<file path="config.mk">
export PLATFORM = ihp-sg13g2
export DESIGN_NAME = mux_4to1
export DESIGN_NICKNAME = d
export VERILOG_FILES = /design/src/rtl/mux_4to1.sv
export SDC_FILE = /design/constraint.sdc
export NUM_CORES = 1
export LEC_CHECK = 0
export ABC_CLOCK_PERIOD_IN_PS = 1100
export BUFFER_PORTS_ARGS = -buffer_cell sg13g2_buf_2
export CAP_MARGIN = 20
export CORE_AREA = 18 18 81 84
export CTS_CLUSTER_SIZE = 6
export DETAILED_ROUTE_END_ITERATION = 8
export DIE_AREA = 0 0 99 102
export GPL_ROUTABILITY_DRIVEN = 0
export PLACE_DENSITY_LB_ADDON = 0.2
export SLEW_MARGIN = 0
export SYNTH_ARGS = -nofsm -noshare
export SYNTH_HDL_FRONTEND = slang
export SYNTH_SLANG_ARGS = --single-unit
</file>
<file path="constraint.sdc">
create_clock -name clk -period 1.1 [get_ports clk]
set_input_delay 0.11 -clock clk [delete_from_list [all_inputs] [get_ports clk]]
set_output_delay 0.11 -clock clk [all_outputs]
set_load 0.1 [all_outputs]
</file>
<file path="src/rtl/mux_4to1.sv">
// 4:1 multiplexer with a combinational output and a registered, valid-qualified copy.
module mux_4to1 #(
  parameter int unsigned WIDTH = 1
) (
  input  logic             clk,
  input  logic             rst,
  input  logic [1:0]       sel,
  input  logic [WIDTH-1:0] d0,
  input  logic [WIDTH-1:0] d1,
  input  logic [WIDTH-1:0] d2,
  input  logic [WIDTH-1:0] d3,
  input  logic             in_valid,
  output logic [WIDTH-1:0] y,
  output logic [WIDTH-1:0] y_q,
  output logic [1:0]       sel_q,
  output logic             out_valid
);

  // Select one data input; an unknown select yields all-X rather than a silent pick.
  always_comb begin
    y = {WIDTH{1'bx}};
    case (sel)
      2'b00:   y = d0;
      2'b01:   y = d1;
      2'b10:   y = d2;
      2'b11:   y = d3;
      default: y = {WIDTH{1'bx}};
    endcase
  end

  // Capture the selected value on valid input; hold otherwise, valid pulses one cycle.
  always_ff @(posedge clk) begin
    if (rst) begin
      y_q       <= '0;
      sel_q     <= 2'b00;
      out_valid <= 1'b0;
    end else if (in_valid) begin
      y_q       <= y;
      sel_q     <= sel;
      out_valid <= 1'b1;
    end else begin
      out_valid <= 1'b0;
    end
  end

endmodule

</file>
==> reports/metrics.csv, run 1 <==
stage;metric;value;unit
synthesis;yosys.area.top_type;dfrbpq_1;
layout;final_common_cell;buf_2;
synthesis;yosys.cell_types.count;9;
floorplanning;die_w;99;µm
floorplanning;core.rowCount;17;
critical_path;path_cells;buf_2, mux4_1, buf_2;
synthesis;post_synth.cell_area_avg;21.0;µm²
grt;gr-usage-all-layers;1.39;%
synthesis;syn_area;336;µm²
grt;grt_overflow;0;
floorplanning;start_util;8.37;%
outcome;status;completed;
critical_path;cp_num_buf_inv;2;
route;ant_nets;0;
layout;stdcell_count;35;
layout;final_cell_mix;16 x buf_2, 4 x dfrbpq_1, 4 x tiehi;
critical_path;crit_type;input port to output pin;
cts;cts_tree;done;
place;placed_area;475;µm²
power_and_ir_drop;p_leak;220;nW
timing;finalCriticalPeriod;0.740;ns
cts;cts_root_buf;buf_2;
synthesis;synthCells;16;
timing;rsz0062_at_grt;no;
layout;nets;46;
timing;hold_ws;0.116;ns
critical_path;crit_family;buffers and inverters;
hold_path;hold_path_class;input port to flip-flop;
critical_path;required;0.99;ns
grt;grt_pass1_vias;192;
layout;syn2layout_area_growth;49.7;%
layout;diodes;0;
place;portBuffers;13;
grt;antenna_found_initial;0;
timing;drv_fanout;0;
timing;hold_viol_final;0;
cts;postCtsHoldBufs;0;
timing;setup_viol;0;
route;avgViaCountPerCell;4.43;
cts;cts.repair.resized;0;
timing;slew_violations;0;
critical_path;worst_path_max_delay_cell;mux4_1;
timing;fmax;1350;MHz
layout;final_area;503;µm²
route;drt_iter0_drc;2;
grt;grt_pass1_wl;1.25;mm
synthesis;synth_warnings;1;
flow_run;maxCapViolations;0;
floorplanning;top_level_ports;14;
synthesis;yosysTopAreaCellShare;58.4;%
critical_path;crit_fanout;2;
cts;clkLatencyLatePin;0.14;ns
cts;cts.htree.levels;1;
route;drt_first_pass_iters;2;
cts;cts.sinks;4;
floorplanning;dieHeight;102;µm
synthesis;synthTopCellsByArea;dfrbpq_1 58%, mux4_1 11%, a21oi_1 5.4%, nand2b_1 5.4%, nor2b_1 5.4%;
route;vias;155;
critical_path;cp-end-kind;output pin;
critical_path;cp_common_cell;buf_2;
critical_path;critPathLaunchType;input port;
synthesis;ys_seq_area_share;58.4;%
cts;cts_setup_buffers;0;
floorplanning;dieArea;10100;µm²
place;post-place-cells;32;
power_and_ir_drop;power.density_cell_area;751;nW/µm²
floorplanning;num_tap_cells;0;
cts;cts-buffers-inserted;3;
cts;clock_path_buffers;2;
synthesis;synth-seq-cells;4;
timing;finClkSkew;0;ns
timing;timing.setup.tns;0;ns
timing;finalCritPeriodShare;67.3;%
floorplanning;coreArea;4010;µm²
timing;slew_headroom;91.2;%
timing;tightest_slew;0.220;ns
grt;grt_max_degree;8;
route;routed_wl;865;µm
layout;layout-drive-gt1-share;51.4;%
route;remaining_drc_errors;0;
power_and_ir_drop;irDropWorstVdd;1.68;mV
cts;path_clk_slew;0.03;ns
critical_path;slowest_delay;0.24;ns
route;wl_per_cell;24.7;µm
critical_path;crit_arrival;0.63;ns
-- state kept, by name, summed over array words and instances, names as in the netlist --
name and cells:
y_q 1, sel_q 2, out_valid 1
-- cell usage after synthesis, drive strengths merged --
library cell and n:
nor2b 2, nand2 2, tiehi 1, nor2 1, mux4 1, dfrbpq 4, a21oi 3, nand2b 2
-- worst register-to-register path, stage delays in order, from the launching register on --
cell	delay (ns)
dfrbpq_1	0.19
nor2b_1	0.12
a21oi_2	0.04
nor2_2	0.04
-- final cells by class --
cell class              instances  area (µm²)
repair buffers                 13         118
clock buffers                   3        27.2
fillers                       306        3510
tie cells                       4        29.0
multi-input cells              11         132
flip-flops and latches          4         196
-- per-layer routing --
metal,routed length [µm],vias to the layer above,track usage [%],part of all wire [%]
Metal5,0,-,0,0
Metal4,0,0,0,0
Metal3,631,0,3.64,73
Metal2,234,63,1.65,27
Metal1,-,92,-,-
-- path summary, 6_finish.rpt --
path	end	start	slack (ns)	depth (start not counted)
worst max-delay path	y	sel[0]	0.36	3
worst min-delay path	y_q$_SDFFE_PP0P_	rst	0.12	2
worst max register to register	y_q$_SDFFE_PP0P_	y_q$_SDFFE_PP0P_	0.60	3
worst min register to register	sel_q[1]$_SDFFE_PP0P_	sel_q[1]$_SDFFE_PP0P_	0.30	2
-- per-stage QoR --
stage	setup slack [ns]	utilization, %	power, mW
2_1_floorplan	0.199	-	0.264
3_3_place_gp	0.355	11.9	0.288
3_5_place_dp	0.353	11.9	0.288
4_1_cts	0.353	12.5	0.380
5_1_grt	0.345	12.5	0.392
6_report	0.360	12.5	0.377
-- power by group --
| part | switching, mW | internal [mW] |
|---|---|---|
| Sequential | 0.00227 | 0.206 |
| Clock | 0.0381 | 0.0532 |
| Combinational | 0.0549 | 0.0228 |
-- logic make-up (layout without fill, tap and decap cells) --
kind of cell | count (synthesis) | in the layout | share of synthesized area [%]
muxes | 1 | 1 | 11.4
buffers and inverters | 0 | 16 | 0
and+or+nand+nor | 7 | 7 | 18.4
other | 1 | 4 | 2.16
DFF | 4 | 4 | 58.4
AOI/OAI and AO/OA | 3 | 3 | 9.73
(Power assumes the default switching activity.)
==> run 2, diff against run 1 <==
Settings changed: ABC_CLOCK_PERIOD_IN_PS 1100 to 800.
Clock period 1.1 ns to 0.8 ns, I/O delays scaled along.
==> run 2 against run 1 <==
  * Global-route usage increased by 0.19 points
  * Clock skew unchanged
  * Die area unchanged
  * Critical path type unchanged
  * Highest routed layer unchanged
==> reports/metrics.csv, run 2 (synthesis gave the netlist of run 1 again) <==
stage;metric;value;unit;change
critical_path;reg2reg_slack;0.30;ns;was 0.60 ns
hold_path;hold_path_class;input port to flip-flop;;unchanged
critical_path;critPathCapture;y;;unchanged
power_and_ir_drop;irDropWorstVdd;1.85;mV;was 1.68 mV
grt;grt_pass1_vias;222;;was 192
layout;reg_top3;sel_q: 2 flops, out_valid: 1 flops, y_q: 1 flops;;unchanged
cts;cts_root_buf;buf_2;;unchanged
layout;layout-drive-gt1-share;51.4;%;unchanged
timing;hold_viol_final;0;;unchanged
place;post-place-cells;32;;unchanged
timing;hold_ws;0.0888;ns;was 0.116 ns
grt;grt_pass1_wl;1.50;mm;was 1.25 mm
critical_path;crit-reg2reg-capture;y_q$_SDFFE_PP0P_;;unchanged
route;wl_per_cell;26.5;µm;was 24.7 µm
critical_path;critPathLaunchType;input port;;unchanged
critical_path;required;0.72;ns;was 0.99 ns
critical_path;slowest_delay;0.24;ns;about the same
power_and_ir_drop;power_frac_clock;24.0;%;was 24.3%
grt;gr-usage-all-layers;1.57;%;was 1.39%
power_and_ir_drop;p_sw;130;µW;was 95.3 µW
place;portBuffers;13;;unchanged
outcome;status;completed;;unchanged
critical_path;path_cells;buf_2, mux4_1, buf_2;;unchanged
timing;slew_violations;0;;unchanged
critical_path;r2r-start;y_q$_SDFFE_PP0P_;;unchanged
critical_path;r2r_cells;3;;unchanged
timing;finalCriticalPeriod;0.681;ns;
layout;largest_reg_flops;2;;unchanged
power_and_ir_drop;comb_power_share;20.8;%;was 20.6%
layout;nets;46;;unchanged
critical_path;cp-end-kind;output pin;;unchanged
layout;diodes;0;;unchanged
timing;drv_fanout;0;;unchanged
cts;cts-buffers-inserted;3;;unchanged
critical_path;cp_common_cell;buf_2;;unchanged
layout;final_cell_mix;16 x buf_2, 4 x dfrbpq_1, 4 x tiehi;;unchanged
critical_path;crit_arrival;0.60;ns;was 0.63 ns
route;wl_metal3;650;µm;was 631 µm
floorplanning;dieHeight;102;µm;unchanged
cts;postCtsHoldBufs;0;;unchanged
power_and_ir_drop;switching_share;25.1;%;was 25.3%
layout;syn2layout_area_growth;49.7;%;unchanged
cts;clock_path_buffers;2;;unchanged
timing;slew_headroom;91.2;%;about the same
timing;finalCritPeriodShare;85.2;%;
layout;fin_util;12.5;%;unchanged
cts;cts.sinks;4;;unchanged
cts;cts_tree;done;;unchanged
layout;regMostFlops;sel_q;;unchanged
route;routed_wl;929;µm;was 865 µm
floorplanning;dieArea;10100;µm²;unchanged
layout;final_common_cell;buf_2;;unchanged
cts;cts_setup_buffers;0;;unchanged
route;ant_nets;0;;unchanged
power_and_ir_drop;p_leak;220;nW;about the same
grt;grt_overflow;0;;unchanged
floorplanning;start_util;8.37;%;unchanged
timing;tightest_slew;0.221;ns;was 0.220 ns
power_and_ir_drop;pwr-share-seq;55.2;%;was 55.1%
timing;setup_viol;0;;unchanged
route;wl_metal2;278;µm;was 234 µm
floorplanning;num_tap_cells;0;;unchanged
floorplanning;top_level_ports;14;;unchanged
place;placed_area;475;µm²;unchanged
route;drt_iter0_drc;2;;unchanged
flow_run;maxCapViolations;0;;unchanged
grt;grt_max_degree;8;;unchanged
critical_path;worst_path_max_delay_cell;mux4_1;;unchanged
cts;cts.htree.levels;1;;unchanged
floorplanning;core.rowCount;17;;unchanged
power_and_ir_drop;total_power;518;µW;was 377 µW
layout;stdcell_count;35;;unchanged
route;remaining_drc_errors;0;;unchanged
cts;clkLatencyLatePin;0.14;ns;about the same
route;avgViaCountPerCell;4.71;;was 4.43
route;drt_first_pass_iters;2;;unchanged
timing;finClkSkew;0;ns;unchanged
critical_path;critPathLaunch;sel[0];;unchanged
layout;final_area;503;µm²;unchanged
critical_path;crit_type;input port to output pin;;unchanged
floorplanning;die_w;99;µm;unchanged
critical_path;crit_fanout;2;;unchanged
power_and_ir_drop;power.density_cell_area;1030;nW/µm²;was 751 nW/µm²
grt;antenna_found_initial;0;;unchanged
power_and_ir_drop;p_int;387;µW;was 282 µW
cts;cts.repair.resized;0;;unchanged
cts;path_clk_slew;0.03;ns;about the same
timing;rsz0062_at_grt;no;;unchanged
timing;fmax;1470;MHz;
floorplanning;coreArea;4010;µm²;unchanged
route;vias;165;;was 155
route;wl_metal4;0;µm;unchanged
-- run 2: critical path: cells and delay by family --
kind,cells,cell delay (ns)
buffers and inverters,2,0.28
muxes,1,0.24
-- run 2: power by group through the flow --
stage          sequential, mW  combinational [mW]  clock, mW
6_report                0.286               0.108      0.124
5_1_grt                 0.287               0.115      0.143
4_1_cts                 0.286               0.109      0.129
3_5_place_dp            0.289               0.108          0
3_3_place_gp            0.288               0.108          0
2_1_floorplan           0.325              0.0372          0
-- run 2: layout make-up --
cell class | count | area (µm²)
fill | 307 | 3510
sequential | 4 | 196
multi-input combinational | 11 | 132
timing repair buffer | 13 | 118
tie | 4 | 29.0
clock buffer | 3 | 27.2
-- run 2: how the worst min path moves through the flow --
stage	start	endpoint	slack [ns]	depth (start not counted)
floorplan	rst	sel_q[0]$_SDFFE_PP0P_	0.13	1
global placement	rst	y_q$_SDFFE_PP0P_	0.23	2
detailed placement	rst	y_q$_SDFFE_PP0P_	0.24	2
CTS	rst	y_q$_SDFFE_PP0P_	0.09	2
global route	rst	out_valid$_SDFF_PP0_	0.09	2
finish	rst	y_q$_SDFFE_PP0P_	0.09	2
-- run 2: metrics by stage --
| stage | TNS (ns) | setup WS (ns) |
|---|---|---|
| final | 0 | 0.119 |
| after global routing | 0 | 0.0976 |
| after CTS | 0 | 0.115 |
| after detailed placement | 0 | 0.116 |
| after global placement | 0 | 0.128 |
| after floorplan | -0.0676 | -0.0676 |
-- run 2: per-layer routing --
layer | GRT usage, % | up-vias | part of all wire, %
Metal5 | 0 | - | 0
Metal3 | 3.94 | 0 | 70
Metal2 | 2.12 | 73 | 30
Metal1 | - | 92 | -
Metal4 | 0 | 0 | 0
==> run 3, diff against run 2 <==
Settings changed: PLACE_DENSITY set to 0.35, PLACE_DENSITY_LB_ADDON 0.2 to unset.
==> run 3 against run 2 <==
  * Worst hold slack got worse by 0.0040 ns
  * Maximum frequency is 0.92% higher
  * Sequential cell count did not move
  * Largest power group unchanged
  * Clock-buffer cell count unchanged
  * Sequential power about the same
==> reports/metrics.csv, run 3 (synthesis gave the netlist of run 1 again) <==
stage;metric;value;unit;change
timing;slew_violations;0;;unchanged
cts;path_clk_slew;0.03;ns;about the same
cts;cts.htree.levels;1;;unchanged
critical_path;worst_path_max_delay_cell;mux4_1;;unchanged
critical_path;slowest_delay;0.24;ns;about the same
place;placed_area;475;µm²;unchanged
timing;setup_viol;0;;unchanged
floorplanning;num_tap_cells;0;;unchanged
layout;ff_latch_area;196;µm²;unchanged
route;ant_nets;0;;unchanged
timing;hold_ws;0.0848;ns;was 0.0888 ns
layout;syn2layout_area_growth;49.7;%;unchanged
route;wl_per_cell;26.4;µm;was 26.5 µm
timing;finalCriticalPeriod;0.675;ns;was 0.681 ns
critical_path;crit_arrival;0.60;ns;about the same
layout;final_common_cell;buf_2;;unchanged
outcome;status;completed;;unchanged
layout;layout-drive-gt1-share;51.4;%;unchanged
route;drt_first_pass_iters;2;;unchanged
hold_path;hold_path_class;input port to flip-flop;;unchanged
cts;cts-buffers-inserted;3;;unchanged
route;drt_iter0_drc;13;;was 2
timing;tightest_slew;0.216;ns;was 0.221 ns
cts;cts.sinks;4;;unchanged
flow_run;maxCapViolations;0;;unchanged
power_and_ir_drop;irDropWorstVdd;3.08;mV;was 1.85 mV
grt;grt_max_degree;8;;unchanged
grt;grt_overflow;0;;unchanged
grt;gr-usage-all-layers;1.48;%;was 1.57%
route;remaining_drc_errors;0;;unchanged
layout;regMostFlops;sel_q;;unchanged
route;vias;159;;was 165
layout;final_cell_mix;16 x buf_2, 4 x dfrbpq_1, 4 x tiehi;;unchanged
cts;cts.repair.resized;0;;unchanged
cts;clock_path_buffers;2;;unchanged
grt;antenna_found_initial;0;;unchanged
layout;fillCellCount;310;;was 307
layout;largest_reg_flops;2;;unchanged
timing;finClkSkew;0;ns;unchanged
critical_path;required;0.72;ns;about the same
route;avgViaCountPerCell;4.54;;was 4.71
layout;reg_top3;sel_q: 2 flops, out_valid: 1 flops, y_q: 1 flops;;unchanged
cts;cts_root_buf;buf_2;;unchanged
timing;drv_fanout;0;;unchanged
grt;grt_pass1_vias;200;;was 222
critical_path;crit_type;input port to output pin;;unchanged
floorplanning;coreArea;4010;µm²;unchanged
critical_path;crit_fanout;2;;unchanged
timing;hold_viol_final;0;;unchanged
route;routed_wl;923;µm;was 929 µm
timing;slew_headroom;91.4;%;was 91.2%
cts;cts_tree;done;;unchanged
floorplanning;core.rowCount;17;;unchanged
floorplanning;dieArea;10100;µm²;unchanged
critical_path;path_cells;buf_2, mux4_1, buf_2;;unchanged
floorplanning;start_util;8.37;%;unchanged
critical_path;cp_num_buf_inv;2;;unchanged
grt;grt_pass1_wl;1.40;mm;was 1.50 mm
critical_path;critPathLaunch;sel[0];;unchanged
place;portBuffers;13;;unchanged
critical_path;r2r-start;y_q$_SDFFE_PP0P_;;unchanged
floorplanning;top_level_ports;14;;unchanged
layout;nets;46;;unchanged
power_and_ir_drop;power.density_cell_area;1020;nW/µm²;was 1030 nW/µm²
floorplanning;dieHeight;102;µm;unchanged
cts;clkLatencyLatePin;0.14;ns;about the same
timing;fmax;1480;MHz;was 1470 MHz
critical_path;cp-end-kind;output pin;;unchanged
layout;multiInputGateArea;132;µm²;unchanged
timing;rsz0062_at_grt;no;;unchanged
cts;postCtsHoldBufs;0;;unchanged
timing;timing.setup.tns;0;ns;unchanged
critical_path;critPathLaunchType;input port;;unchanged
power_and_ir_drop;p_leak;218;nW;was 220 nW
layout;final_area;503;µm²;unchanged
critical_path;crit_family;buffers and inverters;;unchanged
layout;diodes;0;;unchanged
floorplanning;die_w;99;µm;unchanged
timing;finalCritPeriodShare;84.4;%;was 85.2%
cts;cts_setup_buffers;0;;unchanged
critical_path;cp_common_cell;buf_2;;unchanged
hold_path;hp-start;rst;;unchanged
-- run 3: cell counts in the layout (fill, tap and decap cells not counted) --
Identical to the previous run, type by type.
-- run 3: cell type report --
type | count | area share [%]
Timing Repair Buffer | 13 | 23.5
Multi-Input combinational cell | 11 | 26.4
Sequential cell | 4 | 39.0
Clock buffer | 3 | 5.42
Tie cell | 4 | 5.78
-- run 3: stage by stage --
| step | instances | util [%] | setup WS, ns | power [mW] |
|---|---|---|---|---|
| after floorplan | 19 | - | -0.0676 | 0.362 |
| after global placement | 32 | 11.9 | 0.114 | 0.396 |
| after detailed placement | 32 | 11.9 | 0.116 | 0.396 |
| after CTS | 35 | 12.5 | 0.115 | 0.524 |
| after global routing | 35 | 12.5 | 0.0869 | 0.544 |
| final | 35 | 12.5 | 0.125 | 0.515 |
-- run 3: worst reg2reg max path, stage by stage (launching register included) --
cell and delay [ns]:
dfrbpq_1 0.18, nor2b_1 0.12, a21oi_2 0.04, nor2_2 0.04
-- run 3: power breakdown --
group	switching [mW]	internal, mW	total [mW]
clock	0.0497	0.0731	0.123
sequential	0.00271	0.283	0.286
combinational	0.0751	0.0313	0.106
total	0.127	0.387	0.515
-- run 3: routing by layer --
layer / global-route usage [%] / wire length (µm)
Metal4: 0 / 0
Metal5: 0 / 0
Metal3: 2.64 / 465
Metal2: 3.34 / 457
-- run 3: path summary, 6_finish.rpt --
check	to	slack (ns)	depth (start not counted)
max	y	0.12	3
min	sel_q[0]$_SDFFE_PP0P_	0.08	2
max reg2reg	y_q$_SDFFE_PP0P_	0.30	3
min reg2reg	sel_q[0]$_SDFFE_PP0P_	0.30	2
